### src/rtl/uart_pkg.sv
// Shared definitions for the memory-mapped UART transmitter: register map,
// frame FSM encoding and STATUS bit positions.
package uart_pkg;

  localparam logic [1:0] REG_TXDATA  = 2'd0;
  localparam logic [1:0] REG_STATUS  = 2'd1;
  localparam logic [1:0] REG_BAUDDIV = 2'd2;

  typedef enum logic [1:0] {
    S_IDLE  = 2'd0,
    S_START = 2'd1,
    S_DATA  = 2'd2,
    S_STOP  = 2'd3
  } uart_state_e;

  localparam int unsigned STAT_FULL      = 0;
  localparam int unsigned STAT_EMPTY     = 1;
  localparam int unsigned STAT_BUSY      = 2;
  localparam int unsigned STAT_OVF       = 3;
  localparam int unsigned STAT_COUNT_LSB = 4;

  // A divider of zero would never produce a bit boundary, so it is held at one.
  function automatic logic [15:0] sanitize_div(input logic [15:0] div);
    return (div == 16'd0) ? 16'd1 : div;
  endfunction

endpackage

### src/rtl/sync_fifo.sv
// Single-clock FIFO with extra-MSB pointers; pop has priority so a push into a
// full FIFO is accepted when it coincides with a pop.
module sync_fifo #(
  parameter int unsigned WIDTH = 8,
  parameter int unsigned DEPTH = 8
) (
  input  logic                     clk,
  input  logic                     rst_n,
  input  logic                     push,
  input  logic [WIDTH-1:0]         wdata,
  input  logic                     pop,
  output logic [WIDTH-1:0]         rdata,
  output logic                     full,
  output logic                     empty,
  output logic [$clog2(DEPTH):0]   count
);

  localparam int unsigned AW = $clog2(DEPTH);

  logic [AW:0]      wr_ptr_q, rd_ptr_q;
  logic [WIDTH-1:0] mem_q [DEPTH];
  logic             do_push, do_pop;

  assign empty = (wr_ptr_q == rd_ptr_q);
  assign full  = (wr_ptr_q[AW] != rd_ptr_q[AW]) && (wr_ptr_q[AW-1:0] == rd_ptr_q[AW-1:0]);
  assign count = wr_ptr_q - rd_ptr_q;

  assign do_pop  = pop & ~empty;
  assign do_push = push & (~full | do_pop);
  assign rdata   = mem_q[rd_ptr_q[AW-1:0]];

  always_ff @(posedge clk) begin
    if (!rst_n) begin
      wr_ptr_q <= '0;
      rd_ptr_q <= '0;
    end else begin
      if (do_push) wr_ptr_q <= wr_ptr_q + 1'b1;
      if (do_pop)  rd_ptr_q <= rd_ptr_q + 1'b1;
    end
  end

  always_ff @(posedge clk) begin
    if (do_push) mem_q[wr_ptr_q[AW-1:0]] <= wdata;
  end

endmodule

### src/rtl/mmio_uart_tx.sv
// Memory-mapped 8N1 UART transmitter: register decode, TX FIFO, baud counter and
// frame FSM. Read data is registered so it lines up with the CPU writeback stage.
module mmio_uart_tx
  import uart_pkg::*;
#(
  parameter logic [9:0]  BASE_ADDR  = 10'h3F0,
  parameter int unsigned FIFO_DEPTH = 8,
  parameter logic [15:0] DIV_RESET  = 16'd868
) (
  input  logic        clk,
  input  logic        rst_n,
  input  logic [9:0]  data_address,
  input  logic [31:0] data_out,
  input  logic [3:0]  width,
  input  logic        write_mem,
  output logic [31:0] rdata,
  output logic        rsel,
  output logic        tx,
  output logic        irq
);

  localparam int unsigned CW = $clog2(FIFO_DEPTH) + 1;

  logic          hit;
  logic [1:0]    reg_sel;
  logic          wr_txdata, wr_status_clr, wr_baud;
  logic [15:0]   baud_q, baud_d, baud_wr, div_load;
  logic          ovf_q, ovf_d;
  logic          fifo_full, fifo_empty, fifo_pop;
  logic [7:0]    fifo_rdata;
  logic [CW-1:0] fifo_count;
  uart_state_e   state_q, state_d;
  logic [15:0]   cnt_q, cnt_d;
  logic [2:0]    bitidx_q, bitidx_d;
  logic [7:0]    shreg_q, shreg_d;
  logic          tx_q, tx_d;
  logic          bit_end, busy;
  logic [31:0]   status, reg_rdata, rdata_q;
  logic          rsel_q;
  logic          unused_bits;

  assign unused_bits = ^{data_out[31:16], width[3:2]};

  // Register decode
  assign hit     = (data_address[9:4] == BASE_ADDR[9:4]);
  assign reg_sel = data_address[3:2];

  assign wr_txdata     = write_mem & hit & (reg_sel == REG_TXDATA) & width[0];
  assign wr_status_clr = write_mem & hit & (reg_sel == REG_STATUS) & width[0] & data_out[3];
  assign wr_baud       = write_mem & hit & (reg_sel == REG_BAUDDIV) & (|width[1:0]);

  always_comb begin
    baud_wr = baud_q;
    if (width[0]) baud_wr[7:0]  = data_out[7:0];
    if (width[1]) baud_wr[15:8] = data_out[15:8];
    baud_d = wr_baud ? sanitize_div(baud_wr) : baud_q;
  end

  always_comb begin
    ovf_d = ovf_q;
    if (wr_txdata && fifo_full && !fifo_pop) begin
      ovf_d = 1'b1;
    end else if (wr_status_clr) begin
      ovf_d = 1'b0;
    end
  end

  sync_fifo #(
    .WIDTH (8),
    .DEPTH (FIFO_DEPTH)
  ) u_tx_fifo (
    .clk   (clk),
    .rst_n (rst_n),
    .push  (wr_txdata),
    .wdata (data_out[7:0]),
    .pop   (fifo_pop),
    .rdata (fifo_rdata),
    .full  (fifo_full),
    .empty (fifo_empty),
    .count (fifo_count)
  );

  // Frame FSM; baud_div is sampled only when a bit starts, so divider writes
  // never stretch or cut the bit in flight.
  assign div_load = baud_q - 16'd1;
  assign bit_end  = (cnt_q == 16'd0);

  always_comb begin
    state_d  = state_q;
    cnt_d    = cnt_q;
    bitidx_d = bitidx_q;
    shreg_d  = shreg_q;
    fifo_pop = 1'b0;
    unique case (state_q)
      S_IDLE: begin
        if (!fifo_empty) begin
          fifo_pop = 1'b1;
          shreg_d  = fifo_rdata;
          cnt_d    = div_load;
          state_d  = S_START;
        end
      end
      S_START: begin
        if (bit_end) begin
          bitidx_d = 3'd0;
          cnt_d    = div_load;
          state_d  = S_DATA;
        end else begin
          cnt_d = cnt_q - 16'd1;
        end
      end
      S_DATA: begin
        if (bit_end) begin
          cnt_d = div_load;
          if (bitidx_q == 3'd7) begin
            state_d = S_STOP;
          end else begin
            bitidx_d = bitidx_q + 3'd1;
          end
        end else begin
          cnt_d = cnt_q - 16'd1;
        end
      end
      S_STOP: begin
        if (bit_end) begin
          state_d = S_IDLE;
        end else begin
          cnt_d = cnt_q - 16'd1;
        end
      end
      default: state_d = S_IDLE;
    endcase
  end

  // tx is computed from the next state so the registered line tracks state_q.
  always_comb begin
    tx_d = 1'b1;
    case (state_d)
      S_START: tx_d = 1'b0;
      S_DATA:  tx_d = shreg_d[bitidx_d];
      default: tx_d = 1'b1;
    endcase
  end

  assign busy = (state_q != S_IDLE);

  always_comb begin
    status                              = '0;
    status[STAT_FULL]                   = fifo_full;
    status[STAT_EMPTY]                  = fifo_empty;
    status[STAT_BUSY]                   = busy;
    status[STAT_OVF]                    = ovf_q;
    status[STAT_COUNT_LSB +: 8]         = 8'(fifo_count);
  end

  always_comb begin
    reg_rdata = '0;
    if (hit) begin
      case (reg_sel)
        REG_STATUS:  reg_rdata = status;
        REG_BAUDDIV: reg_rdata = {16'b0, baud_q};
        default:     reg_rdata = '0;
      endcase
    end
  end

  always_ff @(posedge clk) begin
    if (!rst_n) begin
      state_q  <= S_IDLE;
      cnt_q    <= '0;
      bitidx_q <= '0;
      shreg_q  <= '0;
      tx_q     <= 1'b1;
      baud_q   <= sanitize_div(DIV_RESET);
      ovf_q    <= 1'b0;
      rdata_q  <= '0;
      rsel_q   <= 1'b0;
    end else begin
      state_q  <= state_d;
      cnt_q    <= cnt_d;
      bitidx_q <= bitidx_d;
      shreg_q  <= shreg_d;
      tx_q     <= tx_d;
      baud_q   <= baud_d;
      ovf_q    <= ovf_d;
      rdata_q  <= reg_rdata;
      rsel_q   <= hit;
    end
  end

  assign rdata = rdata_q;
  assign rsel  = rsel_q;
  assign tx    = tx_q;
  assign irq   = fifo_empty & ~busy;

endmodule
### config.mk
export PLATFORM = asap7
export DESIGN_NAME = mmio_uart_tx
export DESIGN_NICKNAME = d
export VERILOG_FILES = /design/src/rtl/uart_pkg.sv /design/src/rtl/sync_fifo.sv /design/src/rtl/mmio_uart_tx.sv
export SDC_FILE = /design/constraint.sdc
export NUM_CORES = 1
export LEC_CHECK = 0
export BUFFER_PORTS_ARGS = -buffer_cell BUFx2_ASAP7_75t_R
export CORE_MARGIN = 0.75
export CORE_UTILIZATION = 51
export CORNER = WC
export CTS_CLUSTER_SIZE = 8
export DETAILED_ROUTE_END_ITERATION = 16
export PLACE_DENSITY = 0.8
export SKIP_CTS_REPAIR_TIMING = 1
export SLEW_MARGIN = 20
export SYNTH_ARGS = -nofsm -noshare
export SYNTH_HDL_FRONTEND = slang
export SYNTH_SLANG_ARGS = --single-unit
### constraint.sdc
# times in ps, capacitances in fF
create_clock -name clk -period 941 [get_ports clk]
set_input_delay 0 -clock clk [delete_from_list [all_inputs] [get_ports clk]]
set_output_delay 0 -clock clk [all_outputs]
set_load 3 [all_outputs]
==> run metrics <==
outcome=completed; global-route wire length before repair=2.97 mm; die area=256 sq um; most common cell after layout, fill and taps aside=NAND2x1_ASAP7_75t_R; Netlist cell types=42; final RePlAce weighted congestion=0.540; type of the worst setup path=reg2reg; total congestion overflow=0; number of DRC violations after detailed routing=0; count of input and output buffers=47; flops & latches, synth=139; half-perimeter wire length of the detailed placement result=1.31 mm; highest-count cells in the layout ignoring fill and taps=NAND2x1_ASAP7_75t_R (148), DFFHQNx1_ASAP7_75t_R (138), BUFx2_ASAP7_75t_R (119); mean cell area of the mapped netlist=0.127 sq um; vias per inst=7.10; number of global-route vias before repair=6341; Critical-path top delay cell=DFFHQNx1_ASAP7_75t_R; Final Critical Period=670 ps; Area Overhead vs Synth=11.0%; transition time at the pin with the least slew margin=237 ps; Initial Utilization=51.8%; Die X=16.0 um; FP Rows=53; Hold Path Class=in2reg; worst clock skew=8.26 ps; root buffer selected by CTS=BUFx4_ASAP7_75t_R; arrival time of the worst setup path=772 ps; type of element launching the critical path=flip-flop; post-synth top area share=37.8%; beginning of the worst hold path=data_address[2]; share of the yosys chip area belonging to registers=37.8%; core region area=207 sq um; number of slew-limit violations in the final report=0; floorplan die height=16.0 um; final hold violation count=0; crit end category=flip-flop; r2r startpoint=state_q[1]; maximum single-stage delay on the critical path=153 ps; clock-pin slew on the worst setup and hold paths=24 ps; source-to-sink clock delay at the later pin of the worst-skew pair=124 ps; clock buffer count from CTS=17; cells along the critical path=AND2x2, OR5x1, AND5x2, NAND2x1, OR3x1, OA21x2, BUFx2; peak clock frequency supported by timing=1490 MHz; crit-path max FO=16; total chip power=469 uW; post-route setup TNS=0 ps; starting DRC count in detailed routing=162; largest cells by area after synthesis=DFFHQNx1_ASAP7_75t_R (38%), NAND2x1_ASAP7_75t_R (12%), OA21x2_ASAP7_75t_R (8.5%), OA211x2_ASAP7_75t_R (4.1%), NOR2x1_ASAP7_75t_R (4.0%); # nets final=964; final core utilization=57.5%; largest buffer count on any clock path=2; largest net degree at the start of global routing=33; crit path from=state_q[1]; drt wl/cell=1.92 um; Slew headroom=26.0%; worst vdd ir=0.00185 V; count of pins on the block boundary=84; number of nets with antenna violations after routing=0; total power density per cell area=3940 nW/um^2; all-layer global routing usage=8.85%; total iterations of the first detailed-routing run=4; area leader, netlist=DFFHQNx1_ASAP7_75t_R; total via count after detailed routing=7324; antenna diode count=0; number of standard cells after synthesis=844; post-synthesis instance area=107 sq um; least setup slack across all paths after layout=271 ps; setup repair after global routing missed its margin=no; Max H-tree Level=4; CTS tree=done; Leak Pwr=1.66 uW; period utilization=71.2%; Synth warnings=1; total wire length=1.98 mm; clock net sink count=139; # setup viols final=0; maximum capacitance violations=0; proportion of layout cells with a drive suffix above 1=40.5%; Critical Path RT=1044 ps; setup slack after placement=276 ps
## flip-flops by register name, summed over array words and instances, names as in the netlist, named ones only
register and count:
bitidx_q 3, cnt_q 16, tx 1, state_q 2, shreg_q 8, u_tx_fifo.mem_q 64
baud_q 16, u_tx_fifo.wr_ptr_q 4, u_tx_fifo.rd_ptr_q 4, rsel 1, rdata 16, ovf_q 1
## worst max-delay path: cells and delay by family (launching register included)
kind	cells	cell delay, ps
AND/OR/NAND/NOR	5	393
flip-flops	1	153
AO/OA/AOI/OAI	1	69
buffers and inverters	1	28
## synth_stat cells (all sizes together)
library cell	n
AO22	3
OR5	2
AND4	19
AND3	31
FA	2
AND2	32
AO21	37
OR3	12
OA21	89
NOR3	1
AOI221	1
AOI21	7
OAI22	4
AO221	2
INV	67
OA31	1
OAI21	4
NAND3	1
AOI211	2
AO33	10
AND5	10
DFFHQN	139
BUF	86
OR2	3
NAND2	151
XNOR2	12
XOR2	8
OR4	11
OA211	38
OA22	8
MAJ	1
TIELO	1
NOR2	49
## final timing paths
path	endpoint	slack (ps)	cells past startpoint
worst min register to register	shreg_q[0]	94	2
worst max register to register	u_tx_fifo.mem_q[6][5]	271	7
worst max-delay path	u_tx_fifo.mem_q[6][5]	271	7
worst min-delay path	rdata[5]	4	5
## metrics by stage
step	hold WS, ps	instances	cell area, sq um
6_report	3.91	1032	119
5_1_grt	0.325	1032	119
4_1_cts	-81.9	960	114
3_5_place_dp	51.6	928	108
3_3_place_gp	50.3	928	108
2_1_floorplan	16.8	859	108
## cell type report
class,count,area (sq um)
clock buffer,22,4.53
multi-input combinational,551,56.7
inverter,67,2.96
tap,106,3.09
timing repair buffer,121,8.91
sequential,139,40.5
clock inverter,10,1.69
tie,16,0.700
fill,1006,87.9
## power breakdown
part | internal (uW) | total, uW | switching (uW)
combinational | 78.4 | 158 | 78.6
sequential | 155 | 166 | 10.2
clock | 84.7 | 145 | 60.4
total | 318 | 469 | 149
## routing by layer
layer,track usage (%),up-vias,routed length (um)
M1,-,2947,-
M2,21.2,3959,774
M3,17.4,355,1010
M4,1.78,63,143
M5,2.72,0,49
M6,0,0,0
M7,0,-,0
## kinds of logic after synthesis
group	share of synthesized area, %
simple gates	28.2
compound gates	21.1
buf+inv	9.34
flops	37.8
xor+xnor	2.99
fa+ha+maj	0.503
other cells	0.0407
(Power assumes the default switching activity.)
